[src/rtl/scan_pkg.sv]
// Shared types and constants for the scan sequencer that drives a 74x138-style
// decoder select/enable group.
package scan_pkg;

   localparam logic [2:0] G_EN  = 3'b100;
   localparam logic [2:0] G_DIS = 3'b011;

   typedef enum logic [1:0] {IDLE, BLANK, DWELL} state_t;

   typedef logic [2:0] sel_t;
   typedef logic [7:0] mask_t;

   // Lowest set bit of m; 0 when m is empty.
   function automatic sel_t lowest_bit(input mask_t m);
      sel_t r;
      r = '0;
      for (int unsigned i = 8; i > 0; i--) begin
         if (m[i-1]) r = sel_t'(i - 1);
      end
      return r;
   endfunction

endpackage

[src/rtl/next_slot.sv]
// Combinational slot stepper: first set mask bit above cur, searching upward
// modulo 8. wrap flags a result at or below cur (including an empty mask).
module next_slot
   import scan_pkg::*;
(
   input  mask_t mask,
   input  sel_t  cur,
   output sel_t  nxt,
   output logic  wrap
);

   logic [15:0] dbl;
   logic [3:0]  sh;
   mask_t       rot;
   sel_t        off;

   // Rotate so bit 0 of rot is slot cur+1, then priority-encode from bit 0.
   always_comb begin
      dbl = {mask, mask};
      sh  = {1'b0, cur} + 4'd1;
      rot = mask_t'(dbl >> sh);
      off = 3'd7;
      for (int unsigned i = 8; i > 0; i--) begin
         if (rot[i-1]) off = sel_t'(i - 1);
      end
      nxt  = cur + off + 3'd1;
      wrap = (nxt <= cur);
   end

endmodule

[src/rtl/scan_sequencer.sv]
// Steps a 3-bit decoder select through the slots enabled in mask, with a
// programmable dwell per slot and a break-before-make blanking gap.
module scan_sequencer
   import scan_pkg::*;
#(
   parameter int unsigned DWELL_CYC = 4,
   parameter int unsigned BLANK_CYC = 1
) (
   input  logic       clk,
   input  logic       rst,
   input  logic       start,
   input  logic       stop,
   input  logic       cont,
   input  logic [7:0] mask,
   output logic [2:0] s,
   output logic [2:0] g,
   output logic       busy,
   output logic       frame_done
);

   localparam int unsigned MAX_CYC = (DWELL_CYC > BLANK_CYC) ? DWELL_CYC : BLANK_CYC;
   localparam int unsigned CW      = $clog2(MAX_CYC + 1);
   localparam logic [CW-1:0] DW_LAST = CW'(DWELL_CYC - 1);
   localparam logic [CW-1:0] BL_LAST = CW'((BLANK_CYC > 0) ? BLANK_CYC - 1 : 0);
   localparam state_t ENTRY = (BLANK_CYC == 0) ? DWELL : BLANK;

   state_t        state, state_nxt;
   logic [CW-1:0] cnt, cnt_nxt;
   mask_t         mask_q, mask_q_nxt;
   logic          cont_q, cont_q_nxt;
   sel_t          s_nxt;
   logic [2:0]    g_nxt;
   logic          busy_nxt, fd_nxt;

   sel_t          step_sel;
   logic          step_wrap;
   logic          dwell_end;

   next_slot u_next_slot (
      .mask (mask_q),
      .cur  (s),
      .nxt  (step_sel),
      .wrap (step_wrap)
   );

   assign dwell_end = (state == DWELL) && (cnt == DW_LAST);

   always_ff @(posedge clk) begin
      if (rst) begin
         state      <= IDLE;
         cnt        <= '0;
         mask_q     <= '0;
         cont_q     <= 1'b0;
         s          <= '0;
         g          <= G_DIS;
         busy       <= 1'b0;
         frame_done <= 1'b0;
      end else begin
         state      <= state_nxt;
         cnt        <= cnt_nxt;
         mask_q     <= mask_q_nxt;
         cont_q     <= cont_q_nxt;
         s          <= s_nxt;
         g          <= g_nxt;
         busy       <= busy_nxt;
         frame_done <= fd_nxt;
      end
   end

   always_comb begin
      state_nxt = state;
      unique case (state)
         IDLE: begin
            if (start && !stop && (mask != '0)) state_nxt = ENTRY;
         end
         BLANK: begin
            if (stop)                 state_nxt = IDLE;
            else if (cnt == BL_LAST)  state_nxt = DWELL;
         end
         DWELL: begin
            if (stop) begin
               state_nxt = IDLE;
            end else if (dwell_end) begin
               if (step_wrap && ((mask == '0) || !cont_q)) state_nxt = IDLE;
               else                                       state_nxt = ENTRY;
            end
         end
         default: state_nxt = IDLE;
      endcase
   end

   // Outputs are registered: this computes the values loaded on the next edge.
   always_comb begin
      s_nxt      = s;
      mask_q_nxt = mask_q;
      cont_q_nxt = cont_q;
      fd_nxt     = 1'b0;
      g_nxt      = (state_nxt == DWELL) ? G_EN : G_DIS;
      busy_nxt   = (state_nxt != IDLE);

      if ((state_nxt == IDLE) || (state_nxt != state) || dwell_end) cnt_nxt = '0;
      else                                                         cnt_nxt = cnt + 1'b1;

      if ((state == IDLE) && (state_nxt != IDLE)) begin
         s_nxt      = lowest_bit(mask);
         mask_q_nxt = mask;
         cont_q_nxt = cont;
      end else if (dwell_end && !stop) begin
         if (step_wrap) begin
            // A new frame starts from the freshly reloaded mask, not mask_q.
            fd_nxt     = 1'b1;
            mask_q_nxt = mask;
            if (state_nxt != IDLE) s_nxt = lowest_bit(mask);
         end else begin
            s_nxt = step_sel;
         end
      end
   end

endmodule

[config.mk]
export PLATFORM = asap7
export DESIGN_NAME = scan_sequencer
export DESIGN_NICKNAME = d
export VERILOG_FILES = /design/src/rtl/scan_pkg.sv /design/src/rtl/next_slot.sv /design/src/rtl/scan_sequencer.sv
export SDC_FILE = /design/constraint.sdc
export NUM_CORES = 1
export LEC_CHECK = 0
export BUFFER_PORTS_ARGS = -buffer_cell BUFx2_ASAP7_75t_R
export CAP_MARGIN = 20
export CORE_UTILIZATION = 45
export CORNER = WC
export CTS_BUF_LIST = BUFx4_ASAP7_75t_R
export DETAILED_ROUTE_END_ITERATION = 10
export GPL_TIMING_DRIVEN = 0
export PLACE_DENSITY = 0.72
export SETUP_SLACK_MARGIN = 50.0
export SLEW_MARGIN = 0
export SYNTH_ARGS = -nofsm -noshare
export SYNTH_HDL_FRONTEND = slang
export SYNTH_SLANG_ARGS = --single-unit
[constraint.sdc]
# times in ps, capacitances in fF
create_clock -name clk -period 790 [get_ports clk]
set_clock_uncertainty 5 [all_clocks]
set_input_delay 197.5 -clock clk [delete_from_list [all_inputs] [get_ports clk]]
set_output_delay 197.5 -clock clk [all_outputs]
set_load 10 [all_outputs]
After elaboration in Yosys (flattened, before gate mapping)
Cells that the tools add are included.
Word-level totals
  flip-flop bits (word level): 22
  bits in latches: 0
  memory bits (writable): 0
  memory bits (read-only): 0
  bits of input ports: 13
  output and inout port bits: 8
  word-level logic and storage cells: 75
  memories: 0
Cells by class
  $add $sub $neg: 4
  multiply operators: 0
  div/mod/pow operators: 0
  magnitude comparators: 1
  eq/ne operators: 6
  shift-type cells: 1
  multiplexer cells: 31
  bitwise gates (word level): 1
  reductions and logical operators: 23
Operators with widths (count)
  two-way mux 3 bit: 17
  two-way mux 8 bit: 3
  right shift 16 x 4 -> 7 bit: 1
  two-way mux 2 bit: 7
  logical NOT 8 bit: 1
  nonzero test 8 bit: 1
  adder 3 x 1 -> 3 bit (second input constant): 2
  logical AND 1 bit: 6
  one-hot mux 2 bit (3 select lines): 1
  nonzero test 2 bit: 3
  adder 3 x 1 -> 4 bit (second input constant): 1
  equality test 2 bit (second input constant): 2
  logical NOT 2 bit: 2
  AND reduction 2 bit: 2
  adder 3 bit: 1
  equality test 3 x 2 -> 1 bit (second input constant): 1
  <= comparator 3 bit: 1
  logical NOT 3 bit: 1
  logical OR 1 bit: 3
  two-way mux 1 bit: 3
  inequality test 3 x 2 -> 1 bit (second input constant): 1
  OR reduction 3 bit: 1
  equality test 2 x 1 -> 1 bit (second input constant): 1
  logical NOT 1 bit: 2
  3 further kinds: 3

Depth between registers and ports, before layout
Gate-level depths: netlist of the first run.
  depth in word-level cells: 22
  mapped depth: 17
  depth with buffers taken out: 15

Hierarchy
Synthesis of the first run repeated with hierarchy kept, for this count alone.
Second synthesis, totals
  cell total of the unflattened synthesis: 246
  area, all modules: 28.635 µm²
Modules (own cells, without submodules)
  scan_sequencer: times used 1, cells an instance 143, area each 17.029 µm², sequential area each 5.832 µm²
  next_slot: times used 1, cells an instance 103, area each 11.606 µm², sequential area each 0.000 µm²

Least setup slack after synthesis of the first run
Ideal clock, no wire load.
  kind: register to register
  from: reg s[1]
  to: reg mask_q[0]
  library setup time: 7.9 ps
  data arrival time: 789.5 ps
  data required time: 777.1 ps
  setup slack: -12.4 ps
  cell stages (with the launch flop): 17
  path buffers: 3
  cell sequence: DFFHQNx1 BUFx3 NAND2x1 OA211x2 OR3x1 AO221x1 NAND3x1 AO31x2 AND3x1 FAx1 INVx1 OA31x2 OA31x2 BUFx12f NAND2x1 OA211x2 BUFx6f
On the way
  word-level cells in the longest chain between the ends: 21
  elaborated cells between the ends (all ways): 23
  classes of those cells: add/sub (3); order compare (1); shift (1); mux (12); reduce/logical (6)
RTL lines
  start, declared: RTL line scan_sequencer.sv:15  | output logic [2:0] s,
  start signal, assigned: RTL line scan_sequencer.sv:63  | s <= s_nxt;
  adder 3 x 1 -> 4 bit: RTL line next_slot.sv:20  | sh = {1'b0, cur} + 4'd1;
  right shift 16 x 4 -> 7 bit: RTL line next_slot.sv:21  | rot = mask_t'(dbl >> sh);
  two-way mux 1 bit: RTL line next_slot.sv:24  | if (rot[i-1]) off = sel_t'(i - 1);
  two-way mux 2 bit (2 in a row): RTL line next_slot.sv:24
  two-way mux 3 bit (4 in a row): RTL line next_slot.sv:24
  adder 3 bit: RTL line next_slot.sv:26  | nxt = cur + off + 3'd1;
  adder 3 x 1 -> 3 bit: RTL line next_slot.sv:26
  <= comparator 3 bit *: RTL line next_slot.sv:27  | wrap = (nxt <= cur);
  logical AND 1 bit: RTL line scan_sequencer.sv:84  | if (step_wrap && ((mask == '0) || !cont_q)) state_nxt = IDLE;
  two-way mux 1 bit: RTL line scan_sequencer.sv:84
  two-way mux 2 bit: RTL line scan_sequencer.sv:83  | end else if (dwell_end) begin
  two-way mux 2 bit: RTL line scan_sequencer.sv:81  | if (stop) begin
  one-hot mux 2 bit (3 select lines): RTL line scan_sequencer.sv:72  | unique case (state)
  nonzero test 2 bit: RTL line scan_sequencer.sv:104  | if ((state == IDLE) && (state_nxt != IDLE)) begin
  logical AND 1 bit: RTL line scan_sequencer.sv:104
  nonzero test 2 bit (no source line)
  AND reduction 2 bit (no source line)
  end signal, assigned: RTL line scan_sequencer.sv:61  | mask_q <= mask_q_nxt;
  end, declared: RTL line scan_sequencer.sv:29  | mask_t mask_q, mask_q_nxt;
Mark *: on every way between the ends. The rest lies on a longest branch, timed or not.
A chain may end at the register's enable or synchronous reset.

Worst setup path after layout of the first run
  from: reg s[1]
  to: reg s[1]
On the way
  word-level cells in the longest chain between the ends: 21
  elaborated cells between the ends (all ways): 25
  classes of those cells: add/sub (3); order compare (1); eq/ne (1); shift (1); mux (14); reduce/logical (5)
RTL lines (RTL line)
  adder 3 x 1 -> 4 bit: next_slot.sv:20
  right shift 16 x 4 -> 7 bit: next_slot.sv:21
  two-way mux 1 bit: next_slot.sv:24
  two-way mux 2 bit (2 in a row): next_slot.sv:24
  two-way mux 3 bit (4 in a row): next_slot.sv:24
  adder 3 bit: next_slot.sv:26
  adder 3 x 1 -> 3 bit: next_slot.sv:26
  <= comparator 3 bit: next_slot.sv:27
  logical AND 1 bit: scan_sequencer.sv:84
  two-way mux 1 bit: scan_sequencer.sv:84
  two-way mux 2 bit: scan_sequencer.sv:83
  two-way mux 2 bit: scan_sequencer.sv:81
  one-hot mux 2 bit (3 select lines): scan_sequencer.sv:72
  nonzero test 2 bit: scan_sequencer.sv:104, scan_sequencer.sv:113
  logical AND 1 bit: scan_sequencer.sv:104
  inequality test 3 x 2 -> 1 bit (no source line) / nonzero test 2 bit (equally long branches)
  AND reduction 2 bit (no source line)
Several ways; a longest one is shown, not always the timed one. The select of a mux whose other input is x is not followed.

==> metrics.txt, run 1 <==
status complete, no violations; largest family of logic cells by synthesized area compound AO/OA/AOI/OAI gates; Post-DP Area between 20 and 30 um2; gpl congestion between 0.5 and 0.6; Rows 28; hold depth 1; Final min period 788.2 ps; post-synthesis to final-layout area growth 23.76%; top-level I/O count 21; R2R setup slack approximately 1.8 ps; CTS clk-pin slew, worst paths 34 ps; Worst EP required about 840 ps; remaining antenna violation count 0; Hold Slack 106.2 ps; initial DRC count 37; FFs w/ async S/R, synth 0; RSZ-0062 raised after global routing yes; fin crit share 0.9977; hold-fix buffers at CTS 0; Synth top area share 0.2210; Ys Warns 1; Inst Count DP approximately 300; largest net degree at the start of global routing 12; Root Driver BUFx4; total chip power 0.1330 mW; Post-Synthesis Cells 222; peak supply drop between 1 and 1.5 mV; fraction of the mapped netlist area in simple logic gates 0.2873; post-synthesis adder-cell area fraction 0.007735; total number of vias approximately 2100; top cells by area, synth DFFHQNx1 22%, OA211x2 11%, NAND2x1 8.0%; Chip Width approximately 9.7 um; H-tree depth 1; DRC 0; post-synthesis compound-gate area fraction 0.3083; Pwr per Cell Area around 4100 nW/um2; ratio of cells with drive above 1 in the final layout 0.5290; worst r2r path cells 17; critical path arrival ~840 ps; global-route wire length before repair around 840 um; number of library cell types mapped by synthesis 33; CP Capture Type flop; critical path fanouts, max 8; Worst Tran Pin Value 103.2 ps; Min-Delay Path Class reg -> reg; clock buffer depth 2; total gr overflow 0; worst skew pair latency 75 ps; PortBufs 20; leakage between 400 and 500 nW; fin nets 291; post-synthesis sequential area ratio 0.2210; xor/xnor share of the synthesized area 0.01823; Worst setup SP type flop; filler cell count about 330; chip height slightly below 10 um; vias in the first global route just under 2000; CTS Sinks 20; drt pass-1 iters 4; gr usage total 0.07027; final hold vios 0; WL per Instance approximately 1.5 um; maximum clock rate between 1000 and 1500 MHz; Core Footprint 57.56 um2; TritonCTS clock tree built; initial core utilization 0.4585; Vias per Instance between 6 and 7; flops & latches, synth 20; CP Class reg -> reg; Design Area, Final between 30 and 40 um2; post-route insts no fill 332; Inserted Clock Buffers 3; Routed Wire Length slightly above 500 um; fin. max-slew vios 0; Max-cap violations 0; Netlist Area Pre-Place between 20 and 30 um2; relative slew slack 0.6773; Synth Net Count approximately 240; area leader, netlist DFFHQNx1; prevailing post-synth register cell DFFHQNx1; Die ar. a little over 90 um2; hpwl dp 381.5 um; final core utilization 0.5674; Avg Inst Size Synth 0.1189 um2; antenna cell count 0; setup violators final 0
## layer usage
layer | GRT usage | routed length [um] | vias to the layer above
M3 | 0.1449 | 251 | 90
M4 | 0.01406 | 34 | 15
M7 | 0 | 0 | -
M6 | 0 | 0 | 0
M1 | - | - | 868
M2 | 0.1642 | 211 | 1131
M5 | 0.01514 | 12 | 0
## per-stage QoR
stage                     setup TNS [ps]  setup WS [ps]
final                                  0          1.828
after global routing              -160.3         -22.60
after CTS                         -7.444         -4.525
after detailed placement          -465.5         -53.57
after global placement            -484.0         -56.70
after floorplan                   -17.24         -8.873
## layout make-up
cell class,count,area [um2],area share
inverter,28,1.312,0.04018
clock buffer,3,0.3062,0.009375
clock inverter,1,0.05832,0.001786
tap,56,1.633,0.05000
sequential,20,5.832,0.1786
multi-input combinational,153,16.71,0.5116
timing repair buffer,50,3.864,0.1183
buffer,21,2.945,0.09018
## critical path: stages, from the launching register on
cell and delay, ps:
DFFHQNx1 96, BUFx12 51, NAND2x2 15, OA211x2 58, OR3x1 52, NAND2x1 37, OAI21x1 33, AO31x2 38
AND3x1 28, FAx1 38, INVx1 35, BUFx3 40, OR4x1 54, AND2x2 36, OAI21x1 38, AND4x1 54
OR3x1 26, AND3x1 35
## synth_stat cells (2+ instances only)
master,instances
INVx1,25
OA211x2,25
NAND2x1,24
DFFHQNx1,20
OA21x2,14
NOR2x1,12
AO21x1,10
BUFx6f,10
OR3x1,10
AND2x2,9
BUFx2,7
AND3x1,6
AND4x1,5
AOI21x1,5
OAI21x1,5
OR4x1,5
OR2x2,4
AO221x1,3
BUFx12f,3
NAND2x2,3
AO31x2,2
INVx2,2
OA31x2,2
XNOR2x2,2
## flip-flops by register name, summed over array words and instances (netlist names)
name        count
cnt             3
frame_done      1
mask_q          8
state           1
cont_q          1
busy            1
g               2
s               3
## logic make-up after synthesis
group / after synthesis
xor+xnor: 3
flops: 20
simple gates: 81
compound gates: 68
buf+inv: 49
fa+ha+maj: 1
## worst paths after layout
| check | startpoint | end |
|---|---|---|
| min | cnt[0] | cnt[0] |
| min reg2reg | cnt[0] | cnt[0] |
| max | s[1] | s[1] |
| max reg2reg | s[1] | s[1] |
## layout by cell type (no fill, tap or decap), drive strengths merged
| cell type | count |
|---|---|
| AO21 | 10 |
| OA31 | 2 |
| AND2 | 9 |
| NOR2 | 12 |
| OAI21 | 5 |
| AOI21 | 5 |
| AOI211 | 1 |
| OA211 | 25 |
| NOR3 | 1 |
| XOR2 | 1 |
| AO211 | 1 |
| OR5 | 1 |
| OR4 | 5 |
| AND4 | 5 |
| AO31 | 2 |
| OR3 | 10 |
| AO221 | 3 |
| OR2 | 4 |
| DFFHQN | 20 |
| XNOR2 | 2 |
| NAND3 | 1 |
| INV | 29 |
| AND3 | 6 |
| NAND2 | 27 |
| BUF | 74 |
| OA21 | 14 |
| FA | 1 |
## power by group
| group | total, mW | internal (mW) | switching (mW) | leakage, nW |
|---|---|---|---|---|
| clock network | 0.0130 | 0.00564 | 0.00733 | 5.66 |
| registers | 0.0288 | 0.0264 | 0.00230 | 53.9 |
| logic | 0.0913 | 0.0485 | 0.0424 | 395 |
## timing repair
action                     in CTS  in global routing
hold endpoints to repair        0                  0
pin swaps                      22                 27
resized for setup               6                  6
cloned                          0                  1
setup endpoints to repair      16                 16
setup buffers                  19                 10
Power figures use the tool's default switching activity.
==> run 2, diff against run 1 <==
- CORE_ASPECT_RATIO: default -> 0.8
==> run 2 against run 1 <==
Against the previous run: the flow now finishes with violations (setup timing); sequential power about the same; register-to-register slack got worse by 9.9 ps; final area decreased by 0.40%; non-clock buffer count unchanged; flip-flop and latch count unchanged; via count decreased by 2.5%; clock power about the same; sequential share of layout area increased by 0.072 points; setup slack got worse by 9.9 ps; hold slack got worse by 2.1 ps; final cell count decreased by 1.8%; first-iteration DRC count increased by 62%; critical path type unchanged; largest cell class unchanged.
==> metrics.txt, run 2 (synthesis gave the netlist of run 1 again) <==
status finished, violations left; failing checks setup timing; Inserted Clock Buffers 3 (unchanged); Final min period 798.1 ps (+9.913 ps); worst r2r path cells 16 (-1); total gr overflow 0 (unchanged); worst skew pair latency 75 ps (about the same); Worst EP required 861 ps (+18 ps); chip height 8.849 um (-8.4%); Vias per Instance 6.291 (-0.72%); remaining antenna violation count 0 (unchanged); critical path fanouts, max 10 (+2); R2R setup slack -8 ps (-10 ps); TritonCTS clock tree built; Rows 25 (-11%); leakage 457.2 nW (+0.58%); PnR worst setup slack -8.084 ps (-9.913 ps); fin nets 291 (unchanged); Core Footprint 57.59 um2 (about the same); peak supply drop 1.272 mV (+3.6%); Routed Wire Length 520 um (+2.2%); Pwr per Cell Area 4116 nW/um2 (+1.0%); DRC 0 (unchanged); M4 WL 44 um (+29%); gr usage total 0.06958 (-0.0006907); total number of vias 2051 (-2.5%); Min-Delay Path Class reg -> reg; Max-cap violations 0 (unchanged); drt pass-1 iters 3 (-1); Worst setup SP type flop; CP Capture Type flop; CTS clk-pin slew, worst paths 36 ps (+2 ps); Hold Slack 104.1 ps (-2.083 ps); Top Metal Used M5; relative slew slack 0.7040 (+0.02661); PortBufs 20 (unchanged); M3 wire length 238 um (-5.2%); maximum clock rate 1253 MHz (-1.2%); H-tree depth 1 (unchanged); M2 WL 227 um (+7.6%); initial core utilization 0.4582 (about the same); filler cell count 284 (-13%); setup violators final 8 (+8); fin crit share 1.010 (+0.01255); hpwl dp 382.3 um (+0.21%); final hold vios 0 (unchanged); Chip Width 10.56 um (+9.4%); Die ar. 93.45 um2 (+0.21%); CP Class reg -> reg; clock buffer depth 2 (unchanged); hold-fix buffers at CTS 0 (unchanged); Biggest register mask_q; biggest regs mask_q (8), cnt (3), s (3); gpl congestion 0.5401 (+0.54%); WL per Instance 1.595 um (+4.0%); critical path, cell by cell BUFx12 -> BUFx12f -> OA211x2 -> OR3x1 -> AO221x1 -> NAND3x1 -> AO31x2 -> AND3x1 -> FAx1 -> INVx1 -> OA31x2 -> OA31x2 -> BUFx6f -> NAND2x1 -> OA211x2 -> BUFx6f; RSZ-0062 raised after global routing yes; post-synthesis to final-layout area growth 23.26%; vias in the first global route 1942 (-1.4%); Largest register FFs 8 (unchanged); most common cell after layout, fill and taps aside BUFx2; CTS Sinks 20 (unchanged); commonest non-fill, non-tap cells in the layout 49 x BUFx2, 25 x INVx1, 25 x OA211x2; hold depth 1 (unchanged); Root Driver BUFx4; fin. max-slew vios 0 (unchanged); critical path arrival 869 ps (+27 ps); antenna cell count 0 (unchanged); final core utilization 0.5648 (-0.002566); Largest stage delay, worst path 97 ps (about the same); top-level I/O count 21 (unchanged); initial DRC count 60 (+62%); global-route wire length before repair 850 um (+1.6%); CP max-delay cell DFFHQNx1; ratio of cells with drive above 1 in the final layout 0.5254 (-0.003623); Worst Tran Pin Value 94.73 ps (-8.515 ps); largest net degree at the start of global routing 13 (+1)
## run 2: critical path, delay by kind of cell, from the launching register on
family	cells	cell delay [ps]
AOI/OAI and AO/OA	6	320
adders and majority gates	1	34
buffers and inverters	5	197
DFF	1	97
and+or+nand+nor	4	140
## run 2: path summary, 6_finish.rpt
path               endpoint   start
hold reg to reg      cnt[0]  cnt[0]
hold / removal       cnt[0]  cnt[0]
setup reg to reg  mask_q[4]    s[1]
setup / recovery  mask_q[4]    s[1]
## run 2: report_power, final
part / internal [mW] / switching [mW]
clock network: 0.00579 / 0.00747
registers: 0.0264 / 0.00226
logic: 0.0492 / 0.0423
total: 0.0814 / 0.0520
## run 2: per-stage QoR
| step | area (um2) | total power [mW] | setup slack [ps] | TNS (ps) | instances |
|---|---|---|---|---|---|
| after floorplan | 26.40 | 0.09735 | -8.873 | -17.24 | 222 |
| after global placement | 29.32 | 0.1058 | -55.61 | -489.1 | 292 |
| after detailed placement | 29.32 | 0.1056 | -59.39 | -526.9 | 292 |
| after CTS | 31.90 | 0.1298 | -4.798 | -23.10 | 320 |
| after global routing | 32.53 | 0.1387 | -23.09 | -214.0 | 326 |
| final | 32.53 | 0.1339 | -8.084 | -49.02 | 326 |
## run 2: repair_timing
action | in CTS | in global routing
setup buffers | 23 | 5
endpoints found under the setup margin | 16 | 16
pin swaps | 20 | 19
resized for setup | 7 | 4
gates cloned | 1 | 1
## run 2: area by class of cell
type | count | area [um2] | share of cell area
buffer | 21 | 3.003 | 0.09234
clock buffer | 3 | 0.3062 | 0.009413
clock inverter | 1 | 0.07290 | 0.002241
inverter | 28 | 1.312 | 0.04034
multi-input combinational | 153 | 16.65 | 0.5119
sequential | 20 | 5.832 | 0.1793
tap | 50 | 1.458 | 0.04482
timing repair buffer | 50 | 3.893 | 0.1197
## run 2: metal layers
| layer | global-route usage | vias to the layer above |
|---|---|---|
| M1 | - | 868 |
| M7 | 0 | - |
| M5 | 0.01336 | 0 |
| M6 | 0 | 0 |
| M2 | 0.1736 | 1070 |
| M3 | 0.1303 | 98 |
| M4 | 0.01879 | 15 |
==> run 3, diff against run 2 <==
- ABC_AREA: default -> 1
- RECOVER_POWER: default -> 100
- SYNTH_HIERARCHICAL: default -> 1
- SYNTH_MINIMUM_KEEP_SIZE: default -> 0
==> run 3 against run 2 <==
Against the previous run: the flow now finishes without violations; hold slack got worse by 30 ps; non-clock buffer count fell by 44; synthesized area rose by 3.5%; critical path type unchanged; largest power group unchanged.
==> metrics.txt, run 3 <==
largest net degree at the start of global routing 13 (unchanged); chip height 8.967 um (+1.3%); top cells by area, synth DFFHQNx1 21%, OAI21x1 14%, AOI21x1 13%; Min-Delay Path Class reg -> reg; Max-cap violations 0 (unchanged); PnR worst setup slack 61.51 ps (+69.60 ps); drt pass-1 iters 3 (unchanged); top-level I/O count 21 (unchanged); Fin Setup TNS 0 ps (+49.02 ps); maximum clock rate 1373 MHz (+9.6%); worst skew pair latency 76 ps (about the same); leakage 370.6 nW (-19%); Routed Wire Length 409 um (-21%); hold-fix buffers at CTS 0 (unchanged); Chip Width 10.71 um (+1.4%); Pwr per Cell Area 2668 nW/um2 (-35%); gpl congestion 0.5488 (+1.6%); initial core utilization 0.4682 (+0.01001); commonest non-fill, non-tap cells in the layout 37 x INVx1, 33 x OAI21x1, 30 x AOI21x1; status complete, no violations; Synth top area share 0.2136 (-0.007433); Inserted Clock Buffers 3 (unchanged); Netlist Area Pre-Place 27.31 um2 (+3.5%); Worst Tran Pin Value 110.3 ps (+15.53 ps); Avg Inst Size Synth 0.1167 um2 (-1.8%); multi-input combinational cell area 17.88 um2 (+7.4%); total gr overflow 0 (unchanged); vias in the first global route 1662 (-14%); global-route wire length before repair 714 um (-16%); gr usage total 0.05875 (-0.01083); ratio of cells with drive above 1 in the final layout 0.2840 (-0.2413); critical path fanouts, max 10 (unchanged); Synth Net Count 248 (+5.1%); Commonest cells post-synth 37 x INVx1, 33 x OAI21x1, 30 x AOI21x1; final hold vios 0 (unchanged); DRC 0 (unchanged); Ys Warns 33 (+32); RSZ-0062 raised after global routing no; peak supply drop 0.6940 mV (-45%); Vias per Instance 5.844 (-7.1%); area leader, netlist DFFHQNx1; Die ar. 96.03 um2 (+2.8%); antenna cell count 0 (unchanged); Worst EP required 841 ps (-20 ps); biggest regs mask_q (8), cnt (3), s (3); critical path, cell by cell INVx1 -> BUFx12f -> NAND2x1 -> AOI21x1 -> OAI21x1 -> NAND2x1 -> INVx1 -> OAI21x1 -> AOI21x1 -> NOR2x1 -> FAx1 -> AO21x2 -> INVx2 -> NOR2x2 -> NOR2x2 -> BUFx12f -> OAI21x1 -> AOI21x1; initial DRC count 25 (-58%); Design Area, Final 30.53 um2 (-6.1%); fin crit share 0.9221 (-0.08810); critical path arrival 780 ps (-89 ps); clock buffer depth 2 (unchanged); Root Driver BUFx4; relative slew slack 0.6554 (-0.04853); Largest register FFs 8 (unchanged); Rows 25 (unchanged); fin. max-slew vios 0 (unchanged); most numerous cell in the Yosys netlist INVx1; number of library cell types mapped by synthesis 28 (-15%); most common cell after layout, fill and taps aside INVx1; Biggest register mask_q; CP Class reg -> reg; Worst setup SP type flop; total number of vias 1794 (-13%); Post-DP Area 30.17 um2 (+2.9%); CP Capture Type flop; hpwl dp 368.1 um (-3.7%); post-CTS sizing 0 (-7); flops & latches, synth 20 (unchanged); fin nets 272 (-6.5%); setup violators final 0 (-8); filler cell count 350 (+23%); CTS clk-pin slew, worst paths 36 ps (about the same); Core Footprint 58.32 um2 (+1.3%); post-synthesis to final-layout area growth 11.80%; final core utilization 0.5235 (-0.04131); post-synthesis sequential area ratio 0.2136 (-0.007433); Post-Synthesis Cells 234 (+5.4%); prevailing post-synth register cell DFFHQNx1; FF/Latch Area 5.832 um2 (unchanged); CTS Sinks 20 (unchanged); WL per Instance 1.332 um (-16%); CP max-delay cell DFFHQNx1; TritonCTS clock tree built; Largest stage delay, worst path 78 ps (-19 ps); remaining antenna violation count 0 (unchanged); pre-CTS setup slack 90.25 ps (+149.6 ps); setup repair bufs after CTS 0 (-100%); Final min period 728.5 ps (-69.60 ps); PortBufs 19 (-5.0%); H-tree depth 1 (unchanged); FFs w/ async S/R, synth 0 (unchanged)
-- run 3: cell count changes in the layout (fill, tap and decap cells not counted), moves of 9 or more --
cell,change
OAI21x1,+28
BUFx2,-27
AOI21x1,+25
OA211x2,-25
INVx1,+12
BUFx6f,-11
NOR2x1,+10
OR3x1,-9
-- run 3: cells by family after synthesis --
family	after synthesis	synth area share
compound gates	78	0.3337
xor+xnor	2	0.01228
buf+inv	54	0.1319
flops	20	0.2136
simple gates	79	0.3011
fa+ha+maj	1	0.007475
-- run 3: worst max-delay path, delay by kind of cell (launching register included) --
kind / cells / cell delay, ps
buffers and inverters: 5 / 216
adders and majority gates: 1 / 45
AOI/OAI and AO/OA: 7 / 195
and+or+nand+nor: 5 / 162
DFF: 1 / 78
-- run 3: path summary, 6_finish.rpt --
kind	slack [ps]	depth (start not counted)	from	end
worst max register to register	62	18	s[0]	mask_q[1]
worst max-delay path	62	18	s[0]	mask_q[1]
worst min register to register	74	1	mask_q[4]	mask_q[4]
worst min-delay path	74	1	mask_q[4]	mask_q[4]
-- run 3: per-layer routing --
| layer | global-route usage | up-vias | wire length [um] |
|---|---|---|---|
| M1 | - | 781 | - |
| M2 | 0.1577 | 938 | 199 |
| M3 | 0.09155 | 61 | 164 |
| M4 | 0.02540 | 14 | 34 |
| M5 | 0.01365 | 0 | 11 |
| M6 | 0 | 0 | 0 |
| M7 | 0 | - | 0 |
-- run 3: stage by stage --
| stage | hold slack, ps | total power, mW | cells |
|---|---|---|---|
| detailed placement | 75.32 | 0.06915 | 303 |
| global placement | 73.08 | 0.06891 | 303 |
| CTS | 75.35 | 0.08194 | 307 |
| floorplan | 70.69 | 0.06456 | 234 |
| global route | 76.93 | 0.08467 | 307 |
| finish | 73.84 | 0.08146 | 307 |
-- run 3: area by class of cell --
class                           instances  area share
Timing Repair Buffer                   19     0.04537
Inverter                               46     0.07641
Multi-Input combinational cell        160      0.5855
Clock inverter                          1    0.002388
Buffer                                  8     0.04155
Sequential cell                        20      0.1910
Clock buffer                            3     0.01003
Tap cell                               50     0.04776
-- run 3: power by group --
part | total, mW | switching [mW] | leakage (nW) | internal (mW)
logic | 0.0419 | 0.0264 | 311 | 0.0153
clock network | 0.0134 | 0.00758 | 6.01 | 0.00580
registers | 0.0261 | 0.000781 | 54.0 | 0.0253
